**config.mk**
```make
export PLATFORM = asap7
export DESIGN_NAME = instr_fetch_seq
export DESIGN_NICKNAME = d
export VERILOG_FILES = /design/src/rtl/instr_fetch_seq.sv
export SDC_FILE = /design/constraint.sdc
export NUM_CORES = 1
export LEC_CHECK = 0
export ABC_AREA = 1
export BUFFER_PORTS_ARGS = -buffer_cell BUFx3_ASAP7_75t_R
export CORE_ASPECT_RATIO = 0.75
export CORE_MARGIN = 1
export CORE_UTILIZATION = 53
export CORNER = BC
export CTS_BUF_LIST = BUFx16f_ASAP7_75t_R
export DETAILED_ROUTE_END_ITERATION = 10
export PLACE_DENSITY = 0.82
export SYNTH_ARGS = -nofsm -noshare
export SYNTH_HDL_FRONTEND = slang
export SYNTH_SLANG_ARGS = --single-unit
export TNS_END_PERCENT = 1
```
**constraint.sdc**
```tcl
# times in ps, capacitances in fF
create_clock -name clk -period 190 [get_ports clk]
set_input_delay 38 -clock clk [delete_from_list [all_inputs] [get_ports clk]]
set_output_delay 38 -clock clk [all_outputs]
set_load 5 [all_outputs]
```
**src/rtl/instr_fetch_seq.sv**
```systemverilog
// Instruction fetch and sequencing stage: owns the PC, fetches words into an
// instruction register and issues decoded fields to the datapath.
module instr_fetch_seq #(
  parameter int PC_W  = 8,
  parameter int CNT_W = 16
) (
  input  logic             clk,
  input  logic             rst,
  output logic             imem_req,
  output logic [PC_W-1:0]  imem_addr,
  input  logic             imem_ready,
  input  logic [31:0]      imem_rdata,
  output logic [7:0]       opcode,
  output logic [3:0]       rd,
  output logic [3:0]       rs,
  output logic [15:0]      imm,
  output logic             issue_valid,
  input  logic             issue_ready,
  input  logic             jump,
  input  logic             halt,
  output logic [PC_W-1:0]  pc,
  output logic             halted,
  output logic [CNT_W-1:0] retired
);

  typedef enum logic [1:0] {
    S_FETCH  = 2'd0,
    S_ISSUE  = 2'd1,
    S_HALTED = 2'd2
  } state_t;

  state_t      state;
  logic [31:0] ir;
  logic        fetching;

  // The request is gated by rst so no fetch is presented during reset.
  assign imem_req  = fetching & ~rst;
  assign imem_addr = pc;
  assign opcode    = ir[31:24];
  assign rd        = ir[23:20];
  assign rs        = ir[19:16];
  assign imm       = ir[15:0];

  // Single sequencing FSM; halt wins over jump, jump over sequential advance.
  always_ff @(posedge clk) begin
    if (rst) begin
      state       <= S_FETCH;
      pc          <= '0;
      ir          <= '0;
      fetching    <= 1'b1;
      issue_valid <= 1'b0;
      halted      <= 1'b0;
      retired     <= '0;
    end else begin
      case (state)
        S_FETCH: begin
          if (imem_ready) begin
            ir          <= imem_rdata;
            fetching    <= 1'b0;
            issue_valid <= 1'b1;
            state       <= S_ISSUE;
          end
        end
        S_ISSUE: begin
          if (issue_ready) begin
            issue_valid <= 1'b0;
            if (retired != {CNT_W{1'b1}}) begin
              retired <= retired + CNT_W'(1);
            end
            if (halt) begin
              halted <= 1'b1;
              state  <= S_HALTED;
            end else begin
              if (jump) begin
                pc <= imm[PC_W-1:0];
              end else begin
                pc <= pc + PC_W'(1);
              end
              fetching <= 1'b1;
              state    <= S_FETCH;
            end
          end
        end
        S_HALTED: begin
          state <= S_HALTED;
        end
        default: begin
          state <= S_FETCH;
        end
      endcase
    end
  end

endmodule

```
Word-level counts from Yosys, hierarchy flattened
Cells that the tools add are included.

storage, ports and cells
  flip-flop bits (word level) = 61
  input bits = 38
  output and inout port bits = 67
  logic and storage cells = 39

cells by class
  $add $sub $neg = 2
  equal/unequal tests = 6
  mux-type cells = 12
  bitwise logic cells = 3
  reduce and logical (&&, ||, !) cells = 9

operators with widths
  operator                                                                number
  16-bit by 1-bit adder with 16-bit output (second input constant)        1
  16-bit != test (second input constant)                                  1
  3-bit AND reduction                                                     4
  8-bit by 1-bit adder with 8-bit output (second input constant)          1
  8-bit 2-to-1 mux                                                        1
  2-bit 2-to-1 mux                                                        3
  2-bit != test (second input constant)                                   3
  2-bit one-hot mux with 3 select lines                                   1
  1-bit 2-to-1 mux                                                        5
  1-bit one-hot mux with 2 select lines                                   2
  2-bit AND reduction                                                     2
  4-bit AND reduction                                                     1
  2-bit by 1-bit equality test with 1-bit output (second input constant)  1
  2-bit equality test (second input constant)                             1
  2-bit logical NOT                                                       1
  1-bit inverter                                                          2
  2-bit nonzero test                                                      1
  1-bit AND                                                               1

Longest topological paths before layout
Gate-level depths: netlist of run 1.

  depth in word-level cells = 3
  gate-level depth with buffers = 7
  depth with buffers taken out = 7

Worst setup path after synthesis of run 1
Ideal clock, no wire load.

  path type = register to register
  start point = reg retired[0]
  end point = reg retired[13]
  data arrival time = 162.6 ps
  slack = 12.0 ps
  stages on the path, launching flop included = 8
  buffers on the path = 1
  clock period less this slack = 178.0 ps
  path through = DFFHQNx1 -> NOR2x2 -> NAND2x2 -> NOR2x2 -> AOI21x1 -> BUFx6f -> AOI21x1 -> NOR2x2

on the way
  cells in the longest elaborated chain, start to end = 2

ends and longest elaborated chain
  element                                                                           RTL line  RTL
  from (decl)                                                                       23        output logic [CNT_W-1:0] retired
  from (signal assigned)                                                            68        retired <= retired + CNT_W'(1);
  branches (longest 2 deep; another with 16-bit by 1-bit adder with 16-bit output)  -

Several ways; the timed one is not identified.
A chain may end at the register's enable or synchronous reset.

Worst setup path after layout of run 1
  start point = reg retired[1]
  end point = reg retired[14]

The elaborated chain is that of the path after synthesis.

==> summary.md, run 1 <==
| Metric | Value |
|---|---|
| Status | `finished, final reports clean` |
| Pwr per Cell Area | `26000 mW/mm2` |
| Pleak | `38.0 nW` |
| GRT Util Overall | `0.0943` |
| Clock transition at path regs | `8 ps` |
| Synth area leader | `DFFHQNx1` |
| Full die area | `126 um2` |
| Root buf cell | `BUFx16f` |
| Initial Utilization | `0.544` |
| Period utilisation layout | `0.975` |
| Post-synthesis sequential area ratio | `0.394` |
| Die H | `9.99 um` |
| Ports | `105` |
| Post-route ant nets | `0` |
| Via Count | `3363` |
| Inserted Diodes | `0` |
| CTS tree | `built` |
| Initial DRT Pass Iterations | `2` |
| Fmax | `5400 MHz` |
| Setup TNS | `0 ps` |
| Final hold violations | `0` |
| DRT M2 WL | `363 um` |
| Relative slew margins | `0.793` |
| Bufs on Longest Clock Path | `2` |
| Post-Synthesis Cells | `370` |
| Clock insertion delay at the later pin of the skew report | `37 ps` |
| YS warnings | `1` |
| Number of max-cap violations | `0` |
| Syn_area_per_cell | `0.122 um2` |
| Filler cell count in the final layout | `444` |
| Number of global-route vias before repair | `3364` |
| Final core area utilization | `0.708` |
| Synth cell count leaders | `78 x OA21x2, 68 x INVx1, 61 x DFFHQNx1, 35 x NOR2x1, 23 x NAND2x1` |
| M4 WL | `115 um` |
| Die width | `12.7 um` |
| Area share of the largest cell type after synthesis | `0.394` |
| CP Launch Type | `flop` |
| Cell with the most instances after synthesis | `OA21x2` |
| Grt total ovfl | `0` |
| Net Count, Synth | `408` |
| Port Buffers | `104` |
| Share of flip-flops with an asynchronous set or reset | `0` |
| CTS Buf Count | `9` |
| #FFs+latches synth | `61` |
| Final nets | `511` |
| Hold Crit Class | `in2reg` |
| Top post-synthesis cells by area | `DFFHQNx1 39%, OA21x2 18%, NOR2x1 6.8%` |
| Setup slack at placement | `5.95 ps` |
| WL M3 | `414 um` |
| Largest net degree at the start of global routing | `42` |
| Final Critical Period | `185 ps` |
| Crit path required time | `213 ps` |
| Hpwl dp | `726 um` |
| Worst slew pin tran | `66.1 ps` |
| Register Area | `17.8 um2` |
| Setup skew after layout | `3.31 ps` |
| Layout cell share with drive strength beyond 1 | `0.488` |
| Setup ws final | `4.82 ps` |
| Multi-input gate area | `22.3 um2` |
| Post-Layout Cell Count | `535` |
| Gp weighted congestion | `0.584` |
| Max FO, Critical Path | `16` |
| CP arrival | `208 ps` |
| Slew Viols, Final | `0` |
| CP endpoint kind | `flop` |
| Number of library cell types mapped by synthesis | `22` |
| Initial drt markers | `72` |
| Clk sinks | `61` |
| WL final | `930 um` |
| DR DRC count | `0` |
| Placeable Area | `82.9 um2` |
| Mapped Area | `45.1 um2` |
| Via/cell ratio | `6.29` |
| RSZ-0062 raised after global routing | `no` |
| Average wire per standard cell | `1.74 um` |
| H-tree depth | `3` |
| WS Path Type | `reg2reg` |
| Max VDD drop | `14.8 mV` |
| Endpoints failing setup | `0` |
| Main flop type after synthesis | `DFFHQNx1` |
| Post-placement cell count | `519` |
| Tot Pwr | `1.52 mW` |
| First-pass GRT wire length | `1540 um` |
| P&R area growth vs syn | `30.1%` |
| Core Rows | `29` |
metal layers:
metal / track usage / vias to the layer above / share of wire
M7: 0 / - / 0
M6: 0 / 0 / 0
M5: 0.0303 / 0 / 0.039
M4: 0.0539 / 55 / 0.12
M3: 0.171 / 211 / 0.45
M2: 0.208 / 1730 / 0.39
M1: - / 1367 / -
where the power goes:
part / internal (mW) / switching, mW / leakage (nW)
combinational: 0.128 / 0.140 / 24.7
sequential: 0.526 / 0.0122 / 9.89
clock: 0.484 / 0.232 / 3.44
metrics by stage:
stage / hold slack, ps / instance area [um2]
2_1_floorplan: 37.4 / 45.1
3_3_place_gp: 39.2 / 55.1
3_5_place_dp: 39.5 / 55.1
4_1_cts: 13.7 / 58.6
5_1_grt: 13.2 / 58.7
6_report: 15.2 / 58.7
worst max-delay path, cell delays in order, from the launching register on:
cell and delay, ps:
DFFHQNx1 47, NOR2x2 17, NAND2x2 20, NOR2x2 17
AOI21x1 19, BUFx6f 22, OAI21x1 12, AOI21x1 10
what timing repair did:
action,4_1_cts,5_1_grt
setup endpoints to repair,0,5
hold buffers,0,0
setup buffers,0,1
resized for setup,0,0
final timing paths:
| check | from | end | slack (ps) | depth (start not counted) |
|---|---|---|---|---|
| max | retired[1] | retired[14] | 5 | 7 |
| min | imem_rdata[23] | ir[23] | 15 | 2 |
| max reg2reg | retired[1] | retired[14] | 5 | 7 |
| min reg2reg | imem_addr[7] | imem_addr[7] | 40 | 1 |
sequential cells by signal, indices dropped and copies added (netlist names):
| name | cells |
|---|---|
| imem_addr | 8 |
| state | 2 |
| issue_valid | 1 |
| retired | 16 |
| ir | 32 |
| halted | 1 |
| fetching | 1 |
kinds of logic (layout without fill, tap and decap cells):
| group | count (synthesis) | in the layout | synth area share |
|---|---|---|---|
| xor+xnor | 2 | 2 | 0.00711 |
| compound gates | 126 | 126 | 0.296 |
| simple gates | 87 | 87 | 0.190 |
| flops | 61 | 61 | 0.394 |
| buf+inv | 94 | 201 | 0.112 |
cells in the final DEF, fill, tap and decap left out, types with 10 or more instances in the layout:
| cell | instances |
|---|---|
| OA21x2 | 78 |
| NAND2x1 | 23 |
| BUFx16f | 10 |
| INVx1 | 68 |
| DFFHQNx1 | 61 |
| BUFx3 | 113 |
| OAI21x1 | 12 |
| AOI21x1 | 19 |
| NOR2x1 | 35 |
| AO21x1 | 10 |
cell type report:
class / count / share of cell area
Tap cell: 58 / 0.0288
Sequential cell: 61 / 0.303
Timing Repair Buffer: 116 / 0.176
Multi-Input combinational cell: 215 / 0.379
Inverter: 70 / 0.0527
Clock inverter: 5 / 0.00522
Clock buffer: 10 / 0.0547
Power figures use the tool's default switching activity.
==> run 2: changes to the inputs <==
--- a/config.mk
+++ b/config.mk
@@ -9,11 +9,11 @@
 export BUFFER_PORTS_ARGS = -buffer_cell BUFx3_ASAP7_75t_R
 export CORE_ASPECT_RATIO = 0.75
 export CORE_MARGIN = 1
-export CORE_UTILIZATION = 53
+export CORE_UTILIZATION = 48
 export CORNER = BC
 export CTS_BUF_LIST = BUFx16f_ASAP7_75t_R
 export DETAILED_ROUTE_END_ITERATION = 10
-export PLACE_DENSITY = 0.82
+export PLACE_DENSITY = 0.78
 export SYNTH_ARGS = -nofsm -noshare
 export SYNTH_HDL_FRONTEND = slang
 export SYNTH_SLANG_ARGS = --single-unit
==> constraint.sdc (replaced) <==
# times in ps, capacitances in fF
create_clock -name clk -period 150 [get_ports clk]
set_input_delay 30 -clock clk [delete_from_list [all_inputs] [get_ports clk]]
set_output_delay 30 -clock clk [all_outputs]
set_load 5 [all_outputs]
==> run 2 against run 1 <==
Compared with the run above:
- the flow now finishes with violations (negative setup slack)
- clock skew about the same
- worst setup slack got worse by 18 ps
- via count is 8.5% higher
- core utilization is 0.66 points higher
- critical path type unchanged
- flip-flop and latch count stayed put
- sequential power is 27% higher
- final cell count up 9.2%
==> summary.md, run 2 (synthesis gave the netlist of run 1 again) <==
| Metric | Value |
|---|---|
| Status | `finished, violations left` |
| Failing checks | `negative setup slack` |
| Post-route ant nets | `0 (unchanged)` |
| Layout cell share with drive strength beyond 1 | `0.571 (+0.0821)` |
| DP Area | `59.3 um2 (+7.7%)` |
| CP Launch Type | `flop` |
| Endpoints failing setup | `38 (+38)` |
| Tot Pwr | `1.89 mW (+24%)` |
| Hold Crit Class | `in2reg` |
| Number of global-route vias before repair | `3598 (+7.0%)` |
| Average wire per standard cell | `1.72 um (-1.2%)` |
| Ports | `105 (unchanged)` |
| Hold Path Stages | `2 (unchanged)` |
| R2R cell count | `7 (unchanged)` |
| Via Count | `3648 (+8.5%)` |
| Hpwl dp | `778 um (+7.3%)` |
| Final Critical Period | `163 ps (-21.8 ps)` |
| Max reg flops | `32 (unchanged)` |
| DR DRC count | `0 (unchanged)` |
| Flop2flop setup slack | `-13 ps (-18 ps)` |
| Initial drt markers | `71 (-1.4%)` |
| Max FO, Critical Path | `10 (-6)` |
| RSZ-0062 raised after global routing | `yes` |
| Final hold violations | `0 (unchanged)` |
| Period utilisation layout | `1.09 (+0.115)` |
| Via/cell ratio | `6.25 (-0.63%)` |
| RR Endpoint | `retired[9]` |
| Clk sinks | `61 (unchanged)` |
| Setup TNS | `-222 ps (-222 ps)` |
| Largest net degree at the start of global routing | `33 (-21%)` |
| Final core area utilization | `0.715 (+0.00661)` |
| Worst slew pin tran | `52.7 ps (-13.5 ps)` |
| Max VDD drop | `22.7 mV (+53%)` |
| Full die area | `137 um2 (+8.5%)` |
| Die H | `10.4 um (+4.1%)` |
| Gp weighted congestion | `0.580 (-0.69%)` |
| Crit path required time | `180 ps (-32 ps)` |
| Grt total ovfl | `0 (unchanged)` |
| Core Rows | `30 (+3.4%)` |
| Die width | `13.2 um (+4.3%)` |
| Fmax | `6120 MHz (+13%)` |
| WL final | `1000 um (+7.8%)` |
| Filler cell count in the final layout | `487 (+9.7%)` |
| Clock insertion delay at the later pin of the skew report | `37 ps (about the same)` |
| CTS tree | `built` |
| Setup skew after layout | `3.33 ps (+0.0168 ps)` |
| Placeable Area | `90.1 um2 (+8.7%)` |
| Pleak | `46.4 nW (+22%)` |
| Port Buffers | `104 (unchanged)` |
| Most frequent cells in the layout | `138 x BUFx3, 78 x OA21x2, 61 x DFFHQNx1, 51 x INVx1, 34 x NOR2x1` |
| Number of max-cap violations | `0 (unchanged)` |
| CTS Buf Count | `9 (unchanged)` |
| First-pass GRT wire length | `1670 um (+8.8%)` |
| Clock transition at path regs | `9 ps (about the same)` |
| Commonest non-fill, non-tap cell in the layout | `BUFx3` |
| Initial Utilization | `0.501 (-0.0437)` |
| Final nets | `557 (+9.0%)` |
| Reg-to-Reg Start | `retired[1]` |
| Initial DRT Pass Iterations | `3 (+1)` |
| Root buf cell | `BUFx16f` |
| CP arrival | `194 ps (-14 ps)` |
| H-tree depth | `3 (unchanged)` |
| Cts hold-fix bufs | `0 (unchanged)` |
| Pwr per Cell Area | `29400 mW/mm2 (+13%)` |
| Register Area | `17.8 um2 (unchanged)` |
| HP Start | `imem_rdata[17]` |
| Relative slew margins | `0.835 (+0.0421)` |
| Bufs on Longest Clock Path | `2 (unchanged)` |
| GRT Util Overall | `0.0935 (-0.000736)` |
| Design Area, Final | `64.4 um2 (+9.7%)` |
| Setup ws final | `-13.4 ps (-18.2 ps)` |
| WS Path Type | `reg2reg` |
| Top reg by flops | `ir` |
| CP endpoint kind | `flop` |
| Inserted Diodes | `0 (unchanged)` |
| P&R area growth vs syn | `42.7%` |
| Slew Viols, Final | `0 (unchanged)` |
| WHS Endpoint | `ir[17]` |
| Multi-input gate area | `22.4 um2 (+0.59%)` |
-- run 2: how the worst max path moves through the flow --
stage	from	end	slack, ps	cells after the start
after floorplan	retired[0]	retired[9]	-23	7
after global placement	retired[7]	retired[6]	-9	7
after detailed placement	retired[1]	retired[14]	-12	8
after CTS	retired[0]	retired[14]	-13	7
after global routing	retired[1]	retired[10]	-18	7
final	retired[1]	retired[9]	-13	7
-- run 2: layout make-up --
type                            count  share of cell area
Tap cell                           60              0.0272
Sequential cell                    61               0.276
Inverter                           70              0.0543
Timing Repair Buffer              162               0.243
Multi-Input combinational cell    215               0.348
Clock inverter                      7             0.00679
Clock buffer                        9              0.0448
-- run 2: through the flow --
step | hold slack (ps) | instances | setup slack, ps
after global routing | 4.84 | 584 | -17.7
final | 7.41 | 584 | -13.4
after global placement | 38.7 | 566 | -8.64
after CTS | 5.15 | 584 | -12.6
after detailed placement | 39.1 | 566 | -11.8
after floorplan | 35.6 | 370 | -23.3
-- run 2: per-layer routing --
metal	wire length [um]	track usage	share of wire
M2	403	0.206	0.40
M3	442	0.169	0.44
M4	107	0.0466	0.11
M5	50	0.0385	0.050
M6	0	0	0
M7	0	0	0
-- run 2: repair_timing --
action,4_1_cts,5_1_grt
gates resized for setup,37,25
setup buffers,2,0
pin swaps,9,13
setup endpoints to repair,54,77
-- run 2: critical path, cell delays in order, from the launching register on --
cell and delay [ps]:
DFFHQNx1 44, NOR2x2 14, NAND2x2 17, NOR2x2 11, AOI21x1 18, BUFx6f 21, AO21x2 20, NOR2x2 7
-- run 2: where the power goes --
| part | switching (mW) | total, mW | internal (mW) | leakage [nW] |
|---|---|---|---|---|
| registers | 0.0150 | 0.682 | 0.667 | 9.89 |
| clock network | 0.298 | 0.858 | 0.560 | 3.20 |
| logic | 0.181 | 0.355 | 0.174 | 33.4 |
==> run 3: changes to the inputs <==
--- a/config.mk
+++ b/config.mk
@@ -9,11 +9,11 @@
 export BUFFER_PORTS_ARGS = -buffer_cell BUFx3_ASAP7_75t_R
 export CORE_ASPECT_RATIO = 0.75
 export CORE_MARGIN = 1
-export CORE_UTILIZATION = 48
+export CORE_UTILIZATION = 53
 export CORNER = BC
 export CTS_BUF_LIST = BUFx16f_ASAP7_75t_R
 export DETAILED_ROUTE_END_ITERATION = 10
-export PLACE_DENSITY = 0.78
+export PLACE_DENSITY = 0.82
 export SYNTH_ARGS = -nofsm -noshare
 export SYNTH_HDL_FRONTEND = slang
 export SYNTH_SLANG_ARGS = --single-unit
==> constraint.sdc (replaced) <==
# times in ps, capacitances in fF
create_clock -name clk -period 158 [get_ports clk]
set_input_delay 31.6 -clock clk [delete_from_list [all_inputs] [get_ports clk]]
set_output_delay 31.6 -clock clk [all_outputs]
set_load 5 [all_outputs]
==> run 3 against run 2 <==
Compared with the run above:
- the run still ends with negative setup slack unresolved
- die area decreased by 7.9%
- largest power group unchanged
- first-iteration DRC count decreased by 11%
- critical path depth decreased by 1
- global-route usage increased by 0.65 points
- wire length increased by 0.40%
- total power decreased by 5.4%
- non-clock buffer count decreased by 6
==> summary.md, run 3 (synthesis gave the netlist of run 1 again) <==
| Metric | Value |
|---|---|
| Grt total ovfl | `0 (unchanged)` |
| Largest net degree at the start of global routing | `30 (-9.1%)` |
| Cts hold-fix bufs | `0 (unchanged)` |
| Psw | `0.465 mW (-5.8%)` |
| Reg-to-Reg Start | `state[0]` |
| CP arrival | `188 ps (-6 ps)` |
| CTS tree | `built` |
| Post-route ant nets | `0 (unchanged)` |
| Pleak | `44.4 nW (-4.4%)` |
| Worst slew pin tran | `63.8 ps (+11.2 ps)` |
| CP endpoint kind | `flop` |
| Crit path max-delay cell type | `DFFHQNx1` |
| Final hold violations | `0 (unchanged)` |
| Bufs on Longest Clock Path | `2 (unchanged)` |
| Final Critical Period | `163 ps (-0.840 ps)` |
| Average wire per standard cell | `1.75 um (+1.8%)` |
| GRT Util Overall | `0.100 (+0.00651)` |
| CTS Buf Count | `9 (unchanged)` |
| Root buf cell | `BUFx16f` |
| Via Count | `3641 (-0.19%)` |
| Final nets | `551 (-1.1%)` |
| Port Buffers | `104 (unchanged)` |
| Slew Viols, Final | `0 (unchanged)` |
| Most frequent cells in the layout | `142 x BUFx3, 78 x OA21x2, 61 x INVx1, 61 x DFFHQNx1, 34 x NOR2x1` |
| Tot Pwr | `1.79 mW (-5.4%)` |
| Setup TNS | `-37.9 ps (+185 ps)` |
| Commonest non-fill, non-tap cell in the layout | `BUFx3` |
| Setup skew after layout | `3.92 ps (+0.584 ps)` |
| Setup ws final | `-4.58 ps (+8.84 ps)` |
| RR Endpoint | `retired[8]` |
| First-pass GRT wire length | `1650 um (-1.3%)` |
| WL final | `1010 um (+0.40%)` |
| Clock insertion delay at the later pin of the skew report | `37 ps (about the same)` |
| Clock transition at path regs | `8 ps (about the same)` |
| H-tree depth | `3 (unchanged)` |
| Logic pwr share | `0.187 (about the same)` |
| Hold Path Stages | `2 (unchanged)` |
| Inserted Diodes | `0 (unchanged)` |
| Number of global-route vias before repair | `3608 (+0.28%)` |
| Clk sinks | `61 (unchanged)` |
| Max VDD drop | `12.3 mV (-46%)` |
| DR DRC count | `0 (unchanged)` |
| Register Area | `17.8 um2 (unchanged)` |
| Core Rows | `29 (-3.3%)` |
| Gp weighted congestion | `0.556 (-4.1%)` |
| Initial drt markers | `63 (-11%)` |
| Initial DRT Pass Iterations | `4 (+1)` |
| Number of max-cap violations | `0 (unchanged)` |
| Max reg flops | `32 (unchanged)` |
| Sequential fraction of design power | `0.361 (about the same)` |
| Hold Crit Class | `in2reg` |
| Worst path cell trace | `NOR2x1 > NAND2x2 > AOI21x1 > BUFx6f > AO21x2 > NOR2x2` |
| Pwr per Cell Area | `28500 mW/mm2 (-3.3%)` |
| Fmax | `6150 MHz (+0.52%)` |
| Top reg by flops | `ir` |
| Layout cell share with drive strength beyond 1 | `0.548 (-0.0223)` |
| Final core area utilization | `0.759 (+0.0448)` |
| RSZ-0062 raised after global routing | `yes` |
| Die width | `12.7 um (-4.1%)` |
| HP Start | `imem_rdata[24]` |
| Ports | `105 (unchanged)` |
| Flop2flop setup slack | `-5 ps (+9 ps)` |
| Failing checks | `negative setup slack` |
| Multi-input gate area | `22.5 um2 (+0.26%)` |
| Full die area | `126 um2 (-7.9%)` |
| Initial Utilization | `0.544 (+0.0437)` |
| Highest cell delay on the worst timing path | `43 ps (about the same)` |
| Relative slew margins | `0.801 (-0.0349)` |
| P&R area growth vs syn | `39.5%` |
| Period utilisation layout | `1.03 (-0.0605)` |
| Placeable Area | `82.9 um2 (-8.0%)` |
| Crit path required time | `183 ps (+3 ps)` |
| Hpwl dp | `782 um (+0.51%)` |
| Switch share | `0.260 (-0.00105)` |
| WS Path Type | `reg2reg` |
| Endpoints failing setup | `14 (-63%)` |
| Clock network fraction of total power | `0.451 (-0.002)` |
| Internal power | `1.33 mW (-5.3%)` |
| WHS Endpoint | `ir[24]` |
| CP Launch Type | `flop` |
| Max FO, Critical Path | `9 (-1)` |
| Die H | `9.99 um (-3.9%)` |
| R2R cell count | `6 (-1)` |
| Status | `finished, violations left` |
| Filler cell count in the final layout | `435 (-11%)` |
| Via/cell ratio | `6.32 (+1.2%)` |
-- run 3: worst max-delay path: cells and delay by family (launching register included) --
family	cells	cell delay, ps
compound gates	2	40
buf+inv	1	22
flops	1	43
simple gates	3	43
-- run 3: final cells by class --
| class | instances | share of cell area |
|---|---|---|
| Sequential cell | 61 | 0.283 |
| Tap cell | 58 | 0.0269 |
| Clock inverter | 7 | 0.00672 |
| Timing Repair Buffer | 156 | 0.229 |
| Multi-Input combinational cell | 215 | 0.357 |
| Clock buffer | 9 | 0.0459 |
| Inverter | 70 | 0.0517 |
-- run 3: timing repair --
action	CTS	global route
setup buffers	3	0
pin swaps	9	9
setup endpoints to repair	21	48
resized for setup	12	14
-- run 3: worst max path at each step --
stage               cells after the start          end  startpoint
global route                            7  retired[14]  retired[6]
global placement                        7   retired[6]  retired[7]
floorplan                               7   retired[9]  retired[0]
CTS                                     8  retired[14]  retired[0]
finish                                  6   retired[8]    state[0]
detailed placement                      7  retired[13]  retired[7]
-- run 3: stage by stage --
| stage | std cells | hold WS [ps] | instance area [um2] | setup WS (ps) |
|---|---|---|---|---|
| after floorplan | 370 | 37.2 | 45.1 | -15.3 |
| after global routing | 576 | 7.20 | 62.9 | -9.35 |
| final | 576 | 9.18 | 62.9 | -4.58 |
| after global placement | 558 | 38.3 | 58.8 | -3.75 |
| after detailed placement | 558 | 39.5 | 58.8 | -7.03 |
| after CTS | 576 | 8.34 | 62.6 | -2.45 |
-- run 3: routing by layer --
layer / wire length [um] / track usage / share of wire / up-vias
M1: - / - / - / 1448
M2: 387 / 0.223 / 0.38 / 1897
M3: 463 / 0.186 / 0.46 / 231
M4: 113 / 0.0458 / 0.11 / 65
M5: 42 / 0.0359 / 0.042 / 0
M6: 0 / 0 / 0 / 0
M7: 0 / 0 / 0 / -
-- run 3: power by group through the flow --
stage | clock (mW) | combinational, mW | sequential [mW]
5_1_grt | 0.831 | 0.347 | 0.648
3_5_place_dp | 0 | 0.333 | 0.660
3_3_place_gp | 0 | 0.330 | 0.660
6_report | 0.808 | 0.336 | 0.647
2_1_floorplan | 0 | 0.228 | 0.659
4_1_cts | 0.813 | 0.335 | 0.648
